===== src/rtl/dma_axi_rd.sv =====
// dma_axi_rd: AXI4 read master for the DMA engine. Takes one burst request
// (addr, dma_len), issues a single INCR burst on AR, buffers R beats in a
// 2-entry FIFO and hands them to the consumer over a valid/ready databus.
// Ports: clk, rst_n (sync, active low); request valid/addr/dma_len, status
// dma_ready/error; databus rdata/data_valid/data_last/data_ready;
// AXI4 AR channel (m_axi_ar*) and R channel (m_axi_r*).
module dma_axi_rd #(
  parameter int AXI_ADDR_W = 32,
  parameter int ADDR_W     = AXI_ADDR_W,
  parameter int DMA_DATA_W = 32,
  parameter int AXI_LEN_W  = 8,
  parameter int AXI_SIZE_W = 3,
  parameter int AXI_RESP_W = 2,
  parameter int AXI_ID_W   = 4
) (
  input  logic                  clk,
  input  logic                  rst_n,
  input  logic                  valid,
  input  logic [ADDR_W-1:0]     addr,
  input  logic [AXI_LEN_W-1:0]  dma_len,
  output logic                  dma_ready,
  output logic                  error,
  output logic [DMA_DATA_W-1:0] rdata,
  output logic                  data_valid,
  output logic                  data_last,
  input  logic                  data_ready,
  output logic [AXI_ID_W-1:0]   m_axi_arid,
  output logic [ADDR_W-1:0]     m_axi_araddr,
  output logic [AXI_LEN_W-1:0]  m_axi_arlen,
  output logic [AXI_SIZE_W-1:0] m_axi_arsize,
  output logic [1:0]            m_axi_arburst,
  output logic                  m_axi_arlock,
  output logic [3:0]            m_axi_arcache,
  output logic [2:0]            m_axi_arprot,
  output logic [3:0]            m_axi_arqos,
  output logic                  m_axi_arvalid,
  input  logic                  m_axi_arready,
  input  logic [DMA_DATA_W-1:0] m_axi_rdata,
  input  logic [AXI_RESP_W-1:0] m_axi_rresp,
  input  logic                  m_axi_rlast,
  input  logic                  m_axi_rvalid,
  output logic                  m_axi_rready
);

  localparam int SIZE = $clog2(DMA_DATA_W / 8);
  localparam logic [AXI_LEN_W:0] CNT_ONE = 1;

  typedef enum logic [1:0] {
    R_ADDR_HS = 2'd0,
    R_DATA    = 2'd1,
    R_DRAIN   = 2'd2
  } state_t;

  state_t                 state;
  logic [AXI_LEN_W-1:0]   len_r;
  logic [AXI_LEN_W:0]     cnt;
  logic [1:0]             count;
  logic [DMA_DATA_W-1:0]  d0, d1;
  logic                   l0, l1;
  logic                   push, pop;
  logic                   cnt_hit, beat_last;

  assign m_axi_arid    = '0;
  assign m_axi_araddr  = addr;
  assign m_axi_arlen   = dma_len;
  assign m_axi_arsize  = SIZE[AXI_SIZE_W-1:0];
  assign m_axi_arburst = 2'b01;
  assign m_axi_arlock  = 1'b0;
  assign m_axi_arcache = 4'h2;
  assign m_axi_arprot  = 3'b010;
  assign m_axi_arqos   = 4'h0;

  assign m_axi_arvalid = (state == R_ADDR_HS) & valid & rst_n;
  assign m_axi_rready  = (state == R_DATA) & (count < 2'd2) & rst_n;

  assign push      = m_axi_rvalid & m_axi_rready;
  assign pop       = data_valid & data_ready;
  assign cnt_hit   = (cnt == {1'b0, len_r});
  // Either side ending the burst closes it; a disagreement is flagged.
  assign beat_last = cnt_hit | m_axi_rlast;

  assign rdata      = d0;
  assign data_valid = (count != 2'd0);
  assign data_last  = l0 & data_valid;

  // Two-entry FIFO: d0 is always the head, d1 the second slot.
  always_ff @(posedge clk) begin
    if (!rst_n) begin
      count <= 2'd0;
      d0    <= '0;
      d1    <= '0;
      l0    <= 1'b0;
      l1    <= 1'b0;
    end else if (push && !pop) begin
      if (count == 2'd0) begin
        d0 <= m_axi_rdata;
        l0 <= beat_last;
      end else begin
        d1 <= m_axi_rdata;
        l1 <= beat_last;
      end
      count <= count + 2'd1;
    end else if (!push && pop) begin
      d0    <= d1;
      l0    <= l1;
      count <= count - 2'd1;
    end else if (push && pop) begin
      d0 <= m_axi_rdata;
      l0 <= beat_last;
    end
  end

  always_ff @(posedge clk) begin
    if (!rst_n) begin
      state     <= R_ADDR_HS;
      dma_ready <= 1'b1;
      error     <= 1'b0;
      len_r     <= '0;
      cnt       <= '0;
    end else begin
      unique case (state)
        R_ADDR_HS: begin
          dma_ready <= !valid;
          if (valid && m_axi_arready) begin
            len_r <= dma_len;
            cnt   <= '0;
            error <= 1'b0;
            state <= R_DATA;
          end
        end
        R_DATA: begin
          dma_ready <= 1'b0;
          if (push) begin
            cnt <= cnt + CNT_ONE;
            if (m_axi_rresp != '0)
              error <= 1'b1;
            if (m_axi_rlast != cnt_hit)
              error <= 1'b1;
            if (beat_last)
              state <= R_DRAIN;
          end
        end
        R_DRAIN: begin
          dma_ready <= 1'b0;
          if (count == 2'd0)
            state <= R_ADDR_HS;
        end
        default: begin
          dma_ready <= 1'b0;
          state     <= R_ADDR_HS;
        end
      endcase
    end
  end

endmodule

===== config.mk =====
export PLATFORM = asap7
export DESIGN_NAME = dma_axi_rd
export DESIGN_NICKNAME = d
export VERILOG_FILES = /design/src/rtl/dma_axi_rd.sv
export SDC_FILE = /design/constraint.sdc
export NUM_CORES = 1
export LEC_CHECK = 0
export BUFFER_PORTS_ARGS = -buffer_cell BUFx2_ASAP7_75t_R
export CORE_MARGIN = 3
export CORE_UTILIZATION = 35
export CORNER = TC
export DETAILED_ROUTE_END_ITERATION = 8
export GPL_TIMING_DRIVEN = 0
export PLACE_DENSITY = 0.68
export RECOVER_POWER = 100
export SYNTH_ARGS = -nofsm -noshare
export SYNTH_HDL_FRONTEND = slang
export SYNTH_SLANG_ARGS = --single-unit
export TNS_END_PERCENT = 5

===== constraint.sdc =====
# times in ps, capacitances in fF
create_clock -name clk -period 509 [get_ports clk]
set_input_delay 50.9 -clock clk [delete_from_list [all_inputs] [get_ports clk]]
set_output_delay 50.9 -clock clk [all_outputs]
set_load 1 [all_outputs]

# Yosys cells after proc, flatten, opt, wreduce, memory -nomap -nowiden
# Index checks and enable logic that the tools add are counted.
# W data, S select, Z words.
# classes
add_sub_neg	3
order_cmp	1
eq_ne	10
muxes	24
bitwise_logic	9
n_reduce_logical	20
# op_table
cell	n
$mux W32	4
$mux W9	2
$pmux W9 S2	1
$mux W2	6
$add A9 B1 Y9 const B	1
$eq A9 B8 Y1	1
$mux W1	9
$reduce_and A4 Y1	2
$reduce_bool A2 Y1	4
$and A1 B1 Y1	7
$ne A2 B2 Y1 const B	3
$pmux W2 S3	1
$reduce_and A2 Y1	3
$logic_and A1 B1 Y1	4
$logic_not A2 Y1	2
$ne A2 B1 Y1 const B	2
$logic_not A1 Y1	3
$ne A3 B1 Y1 const B	1
$reduce_and A3 Y1	1
$reduce_bool A3 Y1	1
$add A2 B1 Y2 const B	1
$eq A2 B1 Y1 const B	1
$eq A2 B2 Y1 const B	1
$lt A2 B2 Y1 const B	1
5 further kinds	5
# totals
regBits	89
inputBits	81
out_inout_bits	99
word_cells	77

# Depth between registers and ports, before layout
# Gate-level depths: netlist of run 1.
# logic_depth
ltp_word	8
ltp_mapped	8
depth_no_buf	6

# Worst setup path before layout of run 1
# OpenSTA, ideal clock, no wires.
# synth_path
path_type	reg-to-reg
from	register state[1]
to	register d1[16]
setup_time_ps	20.1
arrival_time_ps	253.7
t_required_ps	488.9
path_slack_ps	235.2
path_stages_with_launch	8
path_buffers	2
synth_period_minus_slack_ps	273.8
cell_sequence	DFFHQNx1 -> INVx1 -> OR5x1 -> OR3x1 -> BUFx6f -> BUFx12f -> NAND2x1 -> OA211x2
# synth_between
elab_chain_cells	6
# synth_rtl
item	line_no	source
from (decl)	54	state_t state;
from (signal assigned)	115	state <= R_ADDR_HS;
from (signal assigned)	128	state <= R_DATA;
from (signal assigned)	140	state <= R_DRAIN;
$eq A2 B1 Y1	74	assign m_axi_rready = (state == R_DATA) & (count < 2'd2) & rst_n;
$and A1 B1 Y1 (2 in series)	74	
$and A1 B1 Y1	76	assign push = m_axi_rvalid & m_axi_rready;
$logic_and A1 B1 Y1	94	end else if (push && !pop) begin
$reduce_and A2 Y1 (no source line)	--	
to (signal assigned)	99	d1 <= m_axi_rdata;
to (decl)	58	logic [DMA_DATA_W-1:0] d0, d1;
# Every way passes these cells.
# A chain may end at the register's enable or synchronous reset.

# Final worst setup path of run 1
# layout_path
from	register state[1]
to	register d1[21]
# The elaborated chain is that of the path after synthesis.

==> results of run 1 <==
-- path summary, 6_finish.rpt --
path	startpoint	endpoint	slack (ps)	cells after the start
hold / removal	rst_n	cnt[8]	6	3
setup / recovery	state[1]	d1[21]	176	7
setup reg to reg	state[1]	d1[21]	176	7
hold reg to reg	count[0]	count[1]	67	1
-- cell usage in the layout, fill, tap and decap left out, types with 3 or more instances in the layout --
cell type	n
AND2x2	37
AND3x1	10
AND4x1	6
AO21x1	44
AOI21x1	3
BUFx10	3
BUFx2	219
BUFx4	9
BUFx6f	3
DFFHQNx1	89
INVx1	77
NAND2x1	47
NOR2x1	4
OA211x2	76
OA21x2	38
OAI21x1	3
OR2x2	3
OR3x1	5
OR5x1	3
TIEHIx1	4
TIELOx1	17
XNOR2x2	4
XOR2x2	3
-- report_power, final --
| part | leakage [nW] | internal, W | switching [W] |
|---|---|---|---|
| Sequential | 19.6 | 0.000216 | 0.00000329 |
| Clock | 3.50 | 0.0000962 | 0.0000713 |
| Combinational | 59.9 | 0.0000465 | 0.0000387 |
| Total | 83.0 | 0.000359 | 0.000113 |
-- cell type report --
cell class | instances | area, um2
buffer | 99 | 7.45
clock buffer | 14 | 2.41
clock inverter | 1 | 0.0729
fill | 1062 | 105
inverter | 79 | 3.50
multi-input combinational | 297 | 30.3
sequential | 89 | 26.0
tap | 100 | 2.92
tie | 21 | 0.919
timing repair buffer | 124 | 9.04
-- critical path, stage by stage, from the launching register on --
cell and delay, ps:
DFFHQNx1 73, INVx1 26, OR5x1 49, OR3x1 38, BUFx2 38, BUFx2 47, NAND2x1 18, OA211x2 28
-- routing by layer --
metal	up-vias	wire, um
M7	-	0
M6	0	0
M5	0	203
M4	99	340
M3	311	703
M2	2621	656
M1	2107	-
-- state kept, by name (all words and copies together), names as in the netlist --
signal     flops
d1            32
rdata         32
cnt            9
len_r          8
count          2
state          2
dma_ready      1
error          1
l0             1
l1             1
-- logic make-up (layout without fill, tap and decap cells) --
| family | after synthesis | after routing | share of synthesized area (%) |
|---|---|---|---|
| other | 2 | 21 | 0.129 |
| XOR/XNOR | 7 | 7 | 1.65 |
| AND/OR/NAND/NOR | 120 | 120 | 16.2 |
| buffers and inverters | 178 | 317 | 16.9 |
| AO/OA/AOI/OAI | 170 | 170 | 26.8 |
| flip-flops | 89 | 89 | 38.2 |
-- metrics by stage --
step | power [W] | std cells | setup slack, ps
after detailed placement | 0.000315 | 809 | 212
after CTS | 0.000476 | 824 | 211
after global routing | 0.000487 | 824 | 163
final | 0.000472 | 824 | 176
after floorplan | 0.000289 | 585 | 235
after global placement | 0.000315 | 809 | 210
==> results.toml, run 1 <==
[run_status]
status = "finished, final reports clean"

[yosys]
avgSynthCellArea_um2 = 0.120
yosys_warnings = 1
async_flop_share_pct = 0
synth_top_area_share_pct = 38.2
synth_area_leader_cell = "DFFHQNx1"
synth_most_common_cell = "DFFHQNx1"
syn_inst = 566
synthFlopType = "DFFHQNx1"
netlist_area_um2 = 68.0
yosysSeqAreaShare_pct = 38.2
ys_ff_latch = 89
synth_cell_type_count = 35
synth_common_cells = "DFFHQNx1 (89), BUFx2 (84), INVx1 (77), OA211x2 (76), NAND2x1 (46)"
yosys-top-cells-area = "DFFHQNx1 (38%), OA211x2 (13%), BUFx2 (9.0%)"

[floorplanning]
fp.dieH_um = 19.9
row_count = 50
coreArea_um2 = 187
die_w_um = 19.9
dieArea_um2 = 397
initial_core_util_pct = 36.3
pin_count = 180

[place]
numPortBuffers = 124
placed_cell_area_um2 = 80.7
gp_congestion = 0.552
dp_hpwl_um = 1570

[sta]
hold_viol = 0
tns_ps = 0
worst_pin_slew_ps = 73.7
maxSlewHeadroom_pct = 77.0
max_freq_ghz = 3.00
slew_violations = 0
min_period_over_period_pct = 65.4
holdWs_ps = 6.03
final.min_clock_period_ps = 333
setup_viol = 0
skew_ps = 4.30
rsz0062_at_grt = "no"

[worst_hold_path]
min_path_type = "in2reg"

[clocking]
cts_buffers = 9
cts_buffer_depth = 2
cts_root_buf = "BUFx4"
cts_tree = "built"
postCtsSetupRepairBufs = 0
cts_num_sinks = 89
hold_buffers = 0
cts_resized = 0
clk_latency_ps = 65
clkSlewWorstSetupHoldPaths_ps = 27
cts_htree_levels = 3

[grt]
use_m2_pct = 10.7
grt_max_degree = 15
grt.total_usage_pct = 5.69
gr-usage-m3_pct = 9.12
grt_pass1_wl_um = 2770
grt_busiest_layer = "M2"
first_global_vias = 4943
gr-usage-m4_pct = 5.18
globalRoute.totalOverflow = 0

[power]
power.leakage_nw = 83.0
power.density_mw_per_mm2 = 5720
peakVddDrop_uv = 2270

[route]
wl_per_cell_um = 2.31
drtIter0Drc = 93
drc_errors = 0
dr.pass1.iters = 4
vias = 5138
vias_per_cell = 6.24
ant_nets = 0
wirelength_um = 1900

[critical_path]
crit_arrival_ps = 386
start_kind = "register"
cp_max_fo = 10
endpoint_kind = "register"
critical_path_class = "reg2reg"
required_ps = 562

[cells_and_area]
diodes = 0
nets = 801
final_area_um2 = 82.5
fin_util_pct = 44.1
layout-drive-gt1-share_pct = 55.8
area_growth_pct = 21.5

[run]
maxCapViolCount = 0
Power figures use the tool's default switching activity.
==> run 2: changes to the inputs <==
--- a/config.mk
+++ b/config.mk
@@ -11,7 +11,7 @@
 export CORNER = TC
 export DETAILED_ROUTE_END_ITERATION = 8
 export GPL_TIMING_DRIVEN = 0
-export PLACE_DENSITY = 0.68
+export PLACE_DENSITY = 0.7
 export RECOVER_POWER = 100
 export SYNTH_ARGS = -nofsm -noshare
 export SYNTH_HDL_FRONTEND = slang
==> constraint.sdc (replaced) <==
# times in ps, capacitances in fF
create_clock -name clk -period 268 [get_ports clk]
set_input_delay 26.8 -clock clk [delete_from_list [all_inputs] [get_ports clk]]
set_output_delay 26.8 -clock clk [all_outputs]
set_load 1 [all_outputs]
==> run 2 against run 1 <==
Effect of this change: the flow now finishes with violations (setup timing); flip-flop and latch count did not move; register-to-register slack lost 190 ps; critical path depth fell by 1; power is 77% higher; sequential power grew 90%; non-clock buffer count up 53; critical endpoint is now rdata[31]; core utilization up 2.4 points; highest routed layer unchanged; via count increased by 5.5%; clock power is 43% higher; count of clock-buffer cells in the layout down 2; wire length grew 1.7%.
==> results.toml, run 2 (same netlist as run 1, synthesis figures left out) <==
[run_status]
status = "complete, but fails checks"
violations = "setup timing"

[sta]
tns_ps = -403
skew_ps = 4.67
hold_viol = 0
final.min_clock_period_ps = 278
max_freq_ghz = 3.59
slew_violations = 0
maxSlewHeadroom_pct = 81.6
worst_pin_slew_ps = 58.9
min_period_over_period_pct = 104
fin_ws_ps = -10.2
setup_viol = 67
rsz0062_at_grt = "yes"

[floorplanning]
pin_count = 180
dieArea_um2 = 397
initial_core_util_pct = 36.3
fp.dieH_um = 19.9
coreArea_um2 = 187
row_count = 50
die_w_um = 19.9

[clocking]
cts_buffer_depth = 2
cts_num_sinks = 89
clkSlewWorstSetupHoldPaths_ps = 26
cts_tree = "built"
cts_htree_levels = 3
clk_latency_ps = 66
cts_root_buf = "BUFx4"
cts_buffers = 9

[critical_path]
r2r-end = "rdata[31]"
cp_max_fo = 10
endpoint_kind = "register"
reg2reg_depth = 6
r2r-start = "state[0]"
start_kind = "register"
reg2reg_slack_ps = -10
crit_arrival_ps = 333
critical_path_class = "reg2reg"
required_ps = 322

[grt]
grt.total_usage_pct = 5.80
grt_max_degree = 14
globalRoute.totalOverflow = 0
first_global_vias = 5136
grt_pass1_wl_um = 2830

[route]
wl_per_cell_um = 2.21
vias = 5419
ant_nets = 0
drtIter0Drc = 148
dr.pass1.iters = 4
drc_errors = 0
wirelength_um = 1940
vias_per_cell = 6.19

[cells_and_area]
mostFrequentLayoutCell = "BUFx2"
multi_input_area_um2 = 30.5
nFillCells = 1050
final_cell_mix = "BUFx2 (252), DFFHQNx1 (89), OA211x2 (76)"
nets = 854
diodes = 0
seq_area_um2 = 26.0
area_growth_pct = 28.0
layout-drive-gt1-share_pct = 59.7

[power]
power.density_mw_per_mm2 = 9590
p_total_w = 0.000834
peakVddDrop_uv = 2720
power.leakage_nw = 90.6

[worst_hold_path]
hold_start = "valid"
min_path_type = "in2reg"
holdPathEnd = "dma_ready"
holdPathStages = 4

[place]
gp_congestion = 0.546
numPortBuffers = 124
dp_hpwl_um = 1570

[run]
maxCapViolCount = 0
==> run 2: cell types whose count changed in the layout (fill, tap and decap cells not counted), sizes merged <==
cell,delta
BUF,+51
INV,+1
==> run 2: how the worst max path moves through the flow <==
stage	from	end	slack (ps)	cells past startpoint
after CTS	count[1]	d1[22]	-10	7
after global placement	state[0]	rdata[10]	-28	6
final	state[0]	rdata[31]	-10	6
after detailed placement	state[0]	rdata[10]	-29	6
after global routing	count[1]	d1[23]	-19	7
after floorplan	state[1]	d1[16]	-6	7
==> run 2: repair_timing <==
action / CTS / global route
gates cloned: 1 / 0
hold endpoints to repair: 44 / 1
pin swaps: 19 / 11
setup buffers: 8 / 0
hold buffers: 43 / 1
gates resized for setup: 18 / 1
setup endpoints to repair: 71 / 73
==> run 2: stage by stage <==
| step | instances | worst slack, ps | area (um2) | hold slack [ps] | util (%) |
|---|---|---|---|---|---|
| 6_report | 876 | -10.2 | 87.0 | 4.41 | 46.4 |
| 5_1_grt | 876 | -18.5 | 87.0 | 0.594 | 46.4 |
| 4_1_cts | 875 | -9.52 | 86.9 | 0.444 | 46.4 |
| 3_5_place_dp | 809 | -28.6 | 80.7 | 53.8 | 43.1 |
| 3_3_place_gp | 809 | -27.8 | 80.7 | 53.5 | 43.1 |
| 2_1_floorplan | 585 | -5.80 | 68.8 | 36.3 | - |
==> run 2: power by group <==
| group | internal [W] | switching, W |
|---|---|---|
| Combinational | 0.000100 | 0.0000781 |
| Sequential | 0.000411 | 0.00000619 |
| Clock | 0.000108 | 0.000131 |
==> run 2: layer usage <==
| layer | GRT usage [%] | part of all wire [%] | vias to the layer above | routed length (um) |
|---|---|---|---|---|
| M7 | 0 | 0 | - | 0 |
| M6 | 0 | 0 | 0 | 0 |
| M5 | 3.16 | 9.0 | 0 | 174 |
| M4 | 4.99 | 17 | 96 | 331 |
| M3 | 10.1 | 40 | 350 | 780 |
| M2 | 10.6 | 34 | 2761 | 649 |
| M1 | - | - | 2212 | - |
==> run 2: critical path, cell delays in order, from the launching register on <==
cell and delay (ps):
DFFHQNx1 70, INVx2 22, AND5x1 54, AO21x2 34
BUFx2 32, OA211x2 31, OA21x2 21
==> run 2: area by class of cell <==
class | instances | area share, %
Tap cell | 100 | 3.35
Clock buffer | 12 | 1.73
Multi-Input combinational cell | 297 | 35.1
Tie cell | 21 | 1.06
Clock inverter | 2 | 0.168
Timing Repair Buffer | 177 | 15.3
Inverter | 79 | 4.06
Sequential cell | 89 | 29.8
Buffer | 99 | 9.47
==> run 3: changes to the inputs <==
--- a/config.mk
+++ b/config.mk
@@ -5,13 +5,15 @@
 export SDC_FILE = /design/constraint.sdc
 export NUM_CORES = 1
 export LEC_CHECK = 0
-export BUFFER_PORTS_ARGS = -buffer_cell BUFx2_ASAP7_75t_R
+export CELL_PAD_IN_SITES_DETAIL_PLACEMENT = 1
+export CELL_PAD_IN_SITES_GLOBAL_PLACEMENT = 1
 export CORE_MARGIN = 3
 export CORE_UTILIZATION = 35
 export CORNER = TC
 export DETAILED_ROUTE_END_ITERATION = 8
+export DONT_BUFFER_PORTS = 1
 export GPL_TIMING_DRIVEN = 0
-export PLACE_DENSITY = 0.7
+export PLACE_DENSITY = 0.74
 export RECOVER_POWER = 100
 export SYNTH_ARGS = -nofsm -noshare
 export SYNTH_HDL_FRONTEND = slang
==> run 3 against run 2 <==
Effect of this change: the flow still finishes with violations (setup timing); sequential share of layout area rose by 1.8 points; global-route usage rose by 0.81 points; final area fell by 5.6%; highest routed layer unchanged.
==> results.toml, run 3 (same netlist as run 1, synthesis figures left out) <==
[route]
wirelength_um = 2210
vias = 5315
drc_errors = 0
drtIter0Drc = 99
m2_length_um = 694
highest_layer = "M5"
m4_length_um = 363
vias_per_cell = 6.60
wl_m3_um = 973
ant_nets = 0
wl_per_cell_um = 2.75
dr.pass1.iters = 4

[floorplanning]
die_w_um = 19.9
fp.dieH_um = 19.9
initial_core_util_pct = 36.3
coreArea_um2 = 187
dieArea_um2 = 397
pin_count = 180
row_count = 50

[critical_path]
cpPeakStageDelay_ps = 58
worst_path_max_delay_cell = "DFFHQNx1"
required_ps = 322
critical_path_class = "reg2reg"
cp_max_fo = 5
reg2reg_depth = 7
endpoint_kind = "register"
cp_cell_sequence = "BUFx3 > OR5x1 > OR3x1 > BUFx6f > BUFx12f > NAND2x1 > OA211x2"
crit_arrival_ps = 336
start_kind = "register"
reg2reg_slack_ps = -14

[grt]
grt_max_degree = 15
first_global_vias = 5426
grt.total_usage_pct = 6.61
grt_pass1_wl_um = 3180
globalRoute.totalOverflow = 0

[power]
power.density_mw_per_mm2 = 10200
peakVddDrop_uv = 3660
power.leakage_nw = 84.3
p_total_w = 0.000836

[sta]
min_period_over_period_pct = 105
tns_ps = -487
fin_ws_ps = -14.4
slew_violations = 0
worst_pin_slew_ps = 57.8
hold_viol = 0
skew_ps = 5.51
holdWs_ps = 4.37
final.min_clock_period_ps = 282
setup_viol = 70
maxSlewHeadroom_pct = 81.9
max_freq_ghz = 3.54
rsz0062_at_grt = "yes"

[clocking]
cts_num_sinks = 89
cts_buffers = 9
cts_root_buf = "BUFx4"
cts_buffer_depth = 2
clkSlewWorstSetupHoldPaths_ps = 29
cts_htree_levels = 3
cts_tree = "built"
clk_latency_ps = 67

[place]
dp_slack_ps = -31.0
numPortBuffers = 0
gp_congestion = 0.548
dp_hpwl_um = 1640

[cells_and_area]
nets = 781
final_cell_mix = "BUFx2 (167), DFFHQNx1 (89), INVx1 (76), OA211x2 (76), NAND2x1 (44)"
layout-drive-gt1-share_pct = 55.5
area_growth_pct = 20.8
diodes = 0
nFillCells = 1271
mostFrequentLayoutCell = "BUFx2"

[run_status]
status = "complete, but fails checks"
violations = "setup timing"

[worst_hold_path]
holdPathStages = 2
min_path_type = "in2reg"

[run]
maxCapViolCount = 0
run 3: changes by cell type in the layout (fill, tap and decap cells not counted), sizes merged:
cell,previous run,this run
BUF,288,217
run 3: repair_timing:
item | in CTS | in global routing
pin swaps | 9 | 2
cloned | 2 | 0
setup buffers | 14 | 0
gates resized for setup | 20 | 4
endpoints found under the hold margin | 49 | 1
setup endpoints to repair | 74 | 76
hold buffers | 87 | 1
run 3: through the flow:
step / utilization (%) / instance area (um2) / std cells
3_5_place_dp: 38.3 / 71.7 / 685
3_3_place_gp: 38.3 / 71.7 / 685
2_1_floorplan: - / 68.8 / 585
6_report: 43.8 / 82.1 / 805
5_1_grt: 43.8 / 82.1 / 805
4_1_cts: 43.7 / 81.9 / 804
run 3: area by class of cell:
class,instances,area (um2),area share (%)
clock inverter,2,0.190,0.231
timing repair buffer,104,7.89,9.61
tie,21,0.919,1.12
tap,100,2.92,3.55
sequential,89,26.0,31.6
clock buffer,14,1.68,2.04
buffer,99,8.34,10.2
multi-input combinational,297,30.7,37.4
inverter,79,3.51,4.28
run 3: layer usage:
layer | global-route usage (%) | vias up
M1 | - | 2068
M2 | 11.4 | 2788
M3 | 12.8 | 341
M4 | 5.15 | 118
M5 | 3.19 | 0
M6 | 0 | 0
M7 | 0 | -
run 3: worst max-delay path, delay by kind of cell (launching register included):
kind                   cells  cell delay (ps)
AO/OA/AOI/OAI              1               28
AND/OR/NAND/NOR            3              107
buffers and inverters      3               73
flip-flops                 1               58
run 3: power breakdown:
part / internal [W] / switching, W / leakage (nW)
Sequential: 0.000411 / 0.00000574 / 19.6
Combinational: 0.0000891 / 0.0000753 / 62.4
Clock: 0.000116 / 0.000139 / 2.33
run 3: path summary, 6_finish.rpt:
kind,start,to
worst max-delay path,state[0],d1[21]
worst min-delay path,m_axi_rresp[0],error
worst max register to register,state[0],d1[21]
worst min register to register,l0,l0
